### src/rtl/nanotrade_pkg.sv
// nanotrade_pkg: order-bus encodings, price limit and transmitter state shared across NanoTrade blocks
package nanotrade_pkg;
    localparam logic [1:0] OT_IDLE = 2'b00;
    localparam logic [1:0] OT_BUY  = 2'b10;
    localparam logic [1:0] OT_SELL = 2'b11;
    localparam logic [6:0] MAX_PRICE = 7'd63;
    typedef enum logic [1:0] {RUN, HALTED, FLUSHING} state_t;
endpackage

### src/rtl/order_fifo.sv
// order_fifo: synchronous FIFO with push/pop/clear, full/empty and occupancy count
module order_fifo #(
    parameter int DEPTH = 4,
    parameter int W = 7
) (
    input  logic                       clk,
    input  logic                       rst,
    input  logic                       i_push,
    input  logic [W-1:0]               i_data,
    input  logic                       i_pop,
    input  logic                       i_clear,
    output logic [W-1:0]               o_data,
    output logic                       o_full,
    output logic                       o_empty,
    output logic [$clog2(DEPTH):0]     o_count
);
    localparam int AW = $clog2(DEPTH);
    logic [W-1:0] r_mem [DEPTH];
    logic [AW-1:0] r_wp, r_rp;
    logic [AW:0] r_cnt;
    logic w_push, w_pop;
    assign o_full  = r_cnt == (AW+1)'(DEPTH);
    assign o_empty = r_cnt == '0;
    assign o_count = r_cnt;
    assign o_data  = r_mem[r_rp];
    assign w_push  = i_push && !o_full;
    assign w_pop   = i_pop && !o_empty;
    always_ff @(posedge clk)
        if (w_push) r_mem[r_wp] <= i_data;
    always_ff @(posedge clk or posedge rst) begin
        if (rst) begin
            r_wp  <= '0;
            r_rp  <= '0;
            r_cnt <= '0;
        end else if (i_clear) begin
            r_wp  <= '0;
            r_rp  <= '0;
            r_cnt <= '0;
        end else begin
            r_wp  <= r_wp + AW'(w_push);
            r_rp  <= r_rp + AW'(w_pop);
            r_cnt <= r_cnt + (AW+1)'(w_push) - (AW+1)'(w_pop);
        end
    end
endmodule

### src/rtl/order_entry_tx.sv
// order_entry_tx: queues host orders and drives them onto the book's order bus
// only on cycles the circuit-breaker gate lets the book consume them.
module order_entry_tx
    import nanotrade_pkg::*;
#(
    parameter int DEPTH = 4,
    parameter bit HALT_FLUSH = 1'b0
) (
    input  logic       clk,
    input  logic       rst,
    input  logic       req_valid,
    input  logic       req_side,
    input  logic [6:0] req_price,
    output logic       req_ready,
    input  logic       cb_halt,
    input  logic       cb_throttle,
    input  logic       cb_throttle_phase,
    output logic [1:0] input_type,
    output logic [5:0] data_in,
    output logic [5:0] ext_data,
    output logic [7:0] sent_cnt,
    output logic [7:0] reject_cnt,
    output logic [7:0] flush_cnt
);
    localparam int CW = $clog2(DEPTH) + 1;
    state_t r_state;
    logic r_halt_d;
    logic [7:0] r_sent, r_rej, r_flush;
    logic w_full, w_empty, w_active, w_send, w_accept, w_push, w_flush, w_halt_rise;
    logic [6:0] w_head;
    logic [CW-1:0] w_count;

    assign w_flush     = r_state == FLUSHING;
    assign w_halt_rise = cb_halt && !r_halt_d;
    assign w_active    = !cb_halt && (!cb_throttle || cb_throttle_phase);
    assign w_send      = !w_empty && w_active && !w_flush;
    // no path from the pop side into req_ready, so a full FIFO always stalls the host
    assign req_ready   = !rst && !w_full && !w_flush && !(HALT_FLUSH && cb_halt);
    assign w_accept    = req_valid && req_ready;
    assign w_push      = w_accept && req_price <= MAX_PRICE;

    assign input_type = w_send ? (w_head[6] ? OT_SELL : OT_BUY) : OT_IDLE;
    assign data_in    = w_send ? {w_head[4:0], 1'b0} : 6'd0;
    assign ext_data   = w_send ? {5'd0, w_head[5]} : 6'd0;
    assign sent_cnt   = r_sent;
    assign reject_cnt = r_rej;
    assign flush_cnt  = r_flush;

    order_fifo #(.DEPTH(DEPTH), .W(7)) u_fifo (
        .clk     (clk),
        .rst     (rst),
        .i_push  (w_push),
        .i_data  ({req_side, req_price[5:0]}),
        .i_pop   (w_send),
        .i_clear (w_flush),
        .o_data  (w_head),
        .o_full  (w_full),
        .o_empty (w_empty),
        .o_count (w_count)
    );

    always_ff @(posedge clk or posedge rst) begin
        if (rst) begin
            r_state  <= RUN;
            r_halt_d <= 1'b0;
            r_sent   <= '0;
            r_rej    <= '0;
            r_flush  <= '0;
        end else begin
            r_state  <= w_halt_rise ? (HALT_FLUSH ? FLUSHING : HALTED) : (cb_halt ? HALTED : RUN);
            r_halt_d <= cb_halt;
            r_sent   <= r_sent + 8'(w_send);
            r_rej    <= r_rej + 8'(w_accept && !w_push);
            r_flush  <= w_flush ? r_flush + 8'(w_count) : r_flush;
        end
    end
endmodule

### config.mk
export PLATFORM = asap7
export DESIGN_NAME = order_entry_tx
export DESIGN_NICKNAME = d
export VERILOG_FILES = /design/src/rtl/nanotrade_pkg.sv /design/src/rtl/order_fifo.sv /design/src/rtl/order_entry_tx.sv
export SDC_FILE = /design/constraint.sdc
export NUM_CORES = 1
export LEC_CHECK = 0
export BUFFER_PORTS_ARGS = -buffer_cell BUFx3_ASAP7_75t_R
export CAP_MARGIN = 20
export CORE_UTILIZATION = 47
export CORNER = WC
export CTS_BUF_LIST = BUFx8_ASAP7_75t_R
export DETAILED_ROUTE_END_ITERATION = 6
export GPL_ROUTABILITY_DRIVEN = 0
export HOLD_SLACK_MARGIN = 6.0
export PLACE_DENSITY = 0.71
export SETUP_SLACK_MARGIN = 10.0
export SYNTH_ARGS = -nofsm -noshare
export SYNTH_HDL_FRONTEND = slang
export SYNTH_SLANG_ARGS = --single-unit
### constraint.sdc
# times in ps, capacitances in fF
create_clock -name clk -period 560 [get_ports clk]
set_input_delay 28 -clock clk [delete_from_list [all_inputs] [get_ports clk]]
set_output_delay 28 -clock clk [all_outputs]
set_load 0.5 [all_outputs]
=== Yosys cells after proc, flatten, opt, wreduce, memory -nomap -nowiden ===
Memory sizes are Yosys's and may differ from the RTL's.
Index checks and enable logic that the tools add are counted.

* Flip-flop bits (word level): 33
* Bits in latches: 0
* RAM bits: 28
* ROM bits: 0
* Bits of input ports: 14
* Output and inout port bits: 39
* Memories: 1

{| class="wikitable"
|+ Memory list
! name !! depth !! bits a word !! rd ports !! clocked after Yosys merged registers in !! wr ports !! RTL line !! RTL
|-
| u_fifo.r_mem || 4 || 7 || 1 || 0 || 1 || order_fifo.sv:18 || <nowiki>logic [W-1:0] r_mem [DEPTH];</nowiki>
|}

* $add $sub $neg: 7
* Multiply operators: 0
* Div/mod/pow operators: 0
* $lt $le $gt $ge: 1
* Equal/unequal tests: 2
* Shift-type cells: 0
* Multiplexer cells: 11
* Bitwise gates (word level): 0
* Reduce and logical (&&, ||, !) cells: 21

{| class="wikitable"
|+ Operators by type and width
! kind !! count
|-
| $add A8 B1 Y8 || 2
|-
| $logic_and A1 B1 Y1 || 11
|-
| $add A8 B3 Y8 || 1
|-
| $logic_not A1 Y1 || 8
|-
| $le A7 B6 Y1 const B || 1
|-
| $mux W1 || 6
|-
| $mux W2 || 3
|-
| $mux W6 || 1
|-
| $add A2 B1 Y2 || 2
|-
| $add A3 B1 Y3 || 1
|-
| $eq A3 B3 Y1 const B || 1
|-
| $logic_not A3 Y1 || 1
|-
| $mux W3 || 1
|-
| $sub A3 B1 Y3 || 1
|-
| $eq A1 B2 Y1 const B || 1
|-
| $logic_or A1 B1 Y1 || 1
|}

=== Longest topological paths before layout ===
* Depth after elaboration: 10
* Mapped depth: 8
* Depth with buffers taken out: 8

=== By module ===
Synthesis repeated with hierarchy kept, for this count alone.

* Cell total of the unflattened synthesis: 300
* Area, all modules: 39.308 µm²

{| class="wikitable"
|+ By module, submodules not included
! module !! instances !! cells an instance !! area each (µm²)
|-
| order_fifo || 1 || 202 || 25.982
|-
| order_entry_tx || 1 || 98 || 13.326
|}

=== Worst setup path after synthesis ===
OpenSTA, ideal clock, no wires.

* Path kind: input to register
* Start: in rst
* End: reg u_fifo.r_cnt[2], in the netlist u_fifo.o_count[2]
* Library setup time: 34.5 ps
* Data arrival time: 452.9 ps
* Data required time: 525.5 ps
* Setup slack: 72.7 ps
* Cell stages on the path: 8
* Path through: INVx1 > OA211x2 > AND2x2 > INVx1 > NOR2x1 > FAx1 > XNOR2x2 > XNOR2x2

* Word-level cells in the longest chain between the ends: 9

{| class="wikitable"
|+ RTL lines
! what !! RTL line !! RTL
|-
| from (decl) || order_entry_tx.sv:10 || <nowiki>input logic rst,</nowiki>
|-
| $logic_not A1 Y1 (no source line) || -- ||
|-
| $logic_and A1 B1 Y1 (2 in series) || order_entry_tx.sv:38 || <nowiki>assign req_ready = !rst && !w_full && !w_flush && !(HALT_FLUSH && cb_halt);</nowiki>
|-
| $logic_and A1 B1 Y1 || order_entry_tx.sv:39 || <nowiki>assign w_accept = req_valid && req_ready;</nowiki>
|-
| $logic_and A1 B1 Y1 || order_entry_tx.sv:40 || <nowiki>assign w_push = w_accept && req_price <= MAX_PRICE;</nowiki>
|-
| $logic_and A1 B1 Y1 || order_fifo.sv:26 || <nowiki>assign w_push = i_push && !o_full;</nowiki>
|-
| $add A3 B1 Y3 || order_fifo.sv:42 || <nowiki>r_cnt <= r_cnt + (AW+1)'(w_push) - (AW+1)'(w_pop);</nowiki>
|-
| $sub A3 B1 Y3 || order_fifo.sv:42 ||
|-
| $mux W3 || order_fifo.sv:35 || <nowiki>end else if (i_clear) begin</nowiki>
|-
| to (signal assigned) || order_fifo.sv:42 ||
|-
| to (decl) || order_fifo.sv:20 || <nowiki>logic [AW:0] r_cnt;</nowiki>
|}

No other way between the ends.
A chain may end at the register's enable or synchronous reset.

=== Final worst setup path ===
* Start: reg u_fifo.r_cnt[1], in the netlist u_fifo.o_count[1]
* End: out data_in[3]

* Word-level cells in the longest chain between the ends: 5

{| class="wikitable"
|+ RTL lines
! what !! RTL line !! RTL
|-
| $logic_not A3 Y1 || order_fifo.sv:23 || <nowiki>assign o_empty = r_cnt == '0;</nowiki>
|-
| $logic_not A1 Y1 || order_entry_tx.sv:36 || <nowiki>assign w_send = !w_empty && w_active && !w_flush;</nowiki>
|-
| $logic_and A1 B1 Y1 (2 in series) || order_entry_tx.sv:36 ||
|-
| $mux W6 || order_entry_tx.sv:43 || <nowiki>assign data_in = w_send ? {w_head[4:0], 1'b0} : 6'd0;</nowiki>
|-
| to (decl) || order_entry_tx.sv:19 || <nowiki>output logic [5:0] data_in,</nowiki>
|}

No other way between the ends.

==> run summary <==
The flow ran to the end, and the final reports show no timing, DRC or antenna violations. After synthesis the cells add up to 36.1 µm². Detailed placement finished with a half-perimeter wire length of 412 µm. The floorplan step defined a die boundary enclosing 116 µm². The via count of the first global-routing pass came out at 2,156. The max capacitance violation total is 0.

After clock tree synthesis, the clock-pin slew on the worst setup and hold paths is 27 ps. The fraction of registers with async set/reset came out at 45.1%. Number of vias after detailed routing: 2,347. For the initial DRC count, the log shows 36.

The library cell used most frequently in the layout, excluding fill and tap cells, is INVx1_ASAP7_75t_R. The effective utilization at floorplan was 48.1%; the relative contribution of combinational cells to total power was 42.1%. Before antenna repair, the detailed router went through 2 iterations.

The critical path is of the flop to output port type. Largest area contributor in the netlist: DFFASRHQNx1_ASAP7_75t_R. Dividing the detail-routed wire length by the instance count gives 1.44 µm.

The tools report the standard-cell row count as 32. The power density over the cells came out at 10,300 mW/mm². The combined global-route utilization of all metal layers was 6.38%; the placed cell area was 41.3 µm². Setup repair after global routing left no endpoint under its margin.

The synthesized design contains 51 register bits. The total CTS buffers was 5; the post-route cell area was 43.0 µm². The largest net degree at the start of global routing is 31. At the pin with the least slew margin, the transition time is 200 ps.

From bottom edge to top edge, the die measures 10.8 µm. The worst pin sits at a relative slew slack of 37.5%. Wire segments on M3 add up to 265 µm in the final route. After global routing the overflow that remains totals 0. TritonCTS built the clock tree. Summed over all layers, the routed wires come to 573 µm. The share of the clock period used by the worst path was 88.5%; the count of final hold-check violations was 0. Counting cells, the worst reg-to-reg path comes to 5.

The logs give 12.8% for the share of power burned in the clock network and 0.000441 W for the overall power after layout. The area of the core region is 75.1 µm². Cell chosen for the clock root: BUFx8_ASAP7_75t_R.

The maximum root-to-sink buffer count is 2. The share of synthesized area in the top cell type comes to 24.1%. In the routed layout, each cell is associated on average with a via count of 5.90. The remaining number of nets flagged by the antenna check after routing is 0, and the maximum fanout count along the critical path is 9. At the end of the flow, the number of nets in the layout was 348. In this run the worst hold path is classified as input pin to flop. Once layout is complete, the cells apart from fillers number 398.

The detailed-routed wire length on M4 was 47 µm. The run gives 453 as the number of filler instances in the final layout. The clock latency on the worst-skew pair was 69 ps; the warning count from the yosys run was 1. The final number of max-transition violations was 0.

The setup violation total in the final timing report is 0, and the final critical-path required period is 496 ps. The tightest hold path in the finished design has a slack of 18.9 ps. After synthesis, the netlist uses 26 different library cells.

The die boundary width works out to 10.8 µm. During I/O placement, the number of pins put on the boundary was 53. By area the synthesized netlist is led by DFFASRHQNx1_ASAP7_75t_R (24%), DFFHQNx1_ASAP7_75t_R (23%), XNOR2x2_ASAP7_75t_R (8.0%). The most used flip-flop cell after synthesis is DFFHQNx1_ASAP7_75t_R. The number of port buffers was 38; the level count of the clock H-tree was 2. The post-route setup TNS is 0 ps, and the sequential fraction of design power is 45.1%. The net load switching power is 0.000135 W, and the critical path arrival is 468 ps. The internal portion of the total power is 0.000305 W.

STA classifies the critical path startpoint as a flop. The switching part of the total was 30.7%; the TritonCTS sink count was 51. The number of placed instances, taps included is 383, and the number of remaining DRC errors is 0. The tools report the endpoint kind of the worst setup timing path as an output port. The M2 wire length was 230 µm. The library cells used most frequently in the layout, excluding fill and tap cells, are INVx1_ASAP7_75t_R (42), BUFx3_ASAP7_75t_R (38), NOR2x1_ASAP7_75t_R (32). The synthesized netlist cell count is 267, and the total inserted antenna cells is 0. For the part of the Yosys area used for sequential elements, the log shows 46.7%.

VDD sags by at most 0.00261 V. The count of cells along the worst hold path works out to 3. The layout cell share with drive strength beyond 1 works out to 31.7%.

The first global-routing pass estimated 944 µm of wire. In this run the post-CTS setup repair buffer count came out at 0. The endpoint required time on the critical path is 532 ps, and the average cell area after synthesis is 0.135 µm². In this run the static leakage power is 413 nW.

Relative to the synthesized area, the layout overhead comes to 19.0%. The run gives 3.96 ps as the largest clock skew in the final design. Static timing analysis puts the maximum clock frequency at 2020 MHz.
-- worst max-delay path, cell delays in order (launching register included) --
cell,delay (ps)
DFFASRHQNx1_ASAP7_75t_R,125
AND2x2_ASAP7_75t_R,51
AO221x1_ASAP7_75t_R,69
INVx1_ASAP7_75t_R,74
OA21x2_ASAP7_75t_R,52
BUFx3_ASAP7_75t_R,25
-- cell families after synthesis --
family	after synthesis	synth area share, %
XOR/XNOR	20	8.92
other	2	0.242
buffers and inverters	65	9.77
flip-flops	51	46.7
adder cells (fa/ha/maj)	1	0.565
AND/OR/NAND/NOR	70	17.4
AO/OA/AOI/OAI	58	16.3
-- layout make-up --
class                   count  area [µm²]  share of cell area, %
flip-flops and latches     51        16.9                   39.3
multi-input cells         149        15.6                   36.4
repair buffers             47        3.98                   9.26
well taps                  64        1.87                   4.34
inverters                  42        1.84                   4.27
tie cells                  37        1.62                   3.76
clock buffers               6        1.05                   2.44
clock inverters             2       0.131                  0.305
-- power by group through the flow --
stage	Clock [W]	Sequential, W	Combinational, W
after global routing	0.0000593	0.000203	0.000196
final	0.0000563	0.000199	0.000186
after global placement	0	0.000201	0.000184
after CTS	0.0000570	0.000199	0.000187
after detailed placement	0	0.000202	0.000186
after floorplan	0	0.000197	0.000149
-- routing by layer --
layer	track usage [%]	part of all wire, %	vias up
M7	0	0	-
M6	0	0	0
M5	2.65	5.2	0
M4	2.04	8.2	34
M3	12.1	46	112
M2	14.6	40	1274
M1	-	-	927
-- Yosys cell counts, drive strengths merged, types with 2 or more instances --
library cell	count
AND2	6
AND4	4
AO21	30
BUF	23
DFFASRHQN	23
DFFHQN	28
INV	42
NAND2	16
NOR2	32
OA21	9
OA211	15
OAI21	2
OR3	5
OR4	2
OR5	3
XNOR2	19
-- what timing repair did --
item / 4_1_cts / 5_1_grt
endpoints found under the hold margin: 28 / 0
resized for setup: 0 / 0
setup endpoints to repair: 0 / 0
hold buffers: 7 / 0
-- through the flow --
| stage | worst slack (ps) | utilization [%] |
|---|---|---|
| final | 64.5 | 57.2 |
| after global routing | 44.4 | 57.2 |
| after CTS | 62.3 | 57.2 |
| after detailed placement | 92.3 | 55.0 |
| after global placement | 97.9 | 55.0 |
| after floorplan | 72.7 | - |
-- sequential cells by signal (all words and copies together), names as in the netlist --
name            cells
reject_cnt          8
sent_cnt            8
u_fifo.o_count      3
u_fifo.r_mem       28
u_fifo.r_rp         2
u_fifo.r_wp         2
-- final timing paths --
kind / from / slack [ps] / end
max: u_fifo.o_count[1] / 64 / data_in[3]
min: req_price[0] / 19 / u_fifo.r_mem[0][0]
max reg2reg: u_fifo.o_count[1] / 88 / sent_cnt[6]
min reg2reg: sent_cnt[7] / 103 / sent_cnt[7]
max in group asynchronous: rst / 493 / sent_cnt[7]
min in group asynchronous: rst / 25 / u_fifo.o_count[2]
(Power assumes the default switching activity.)
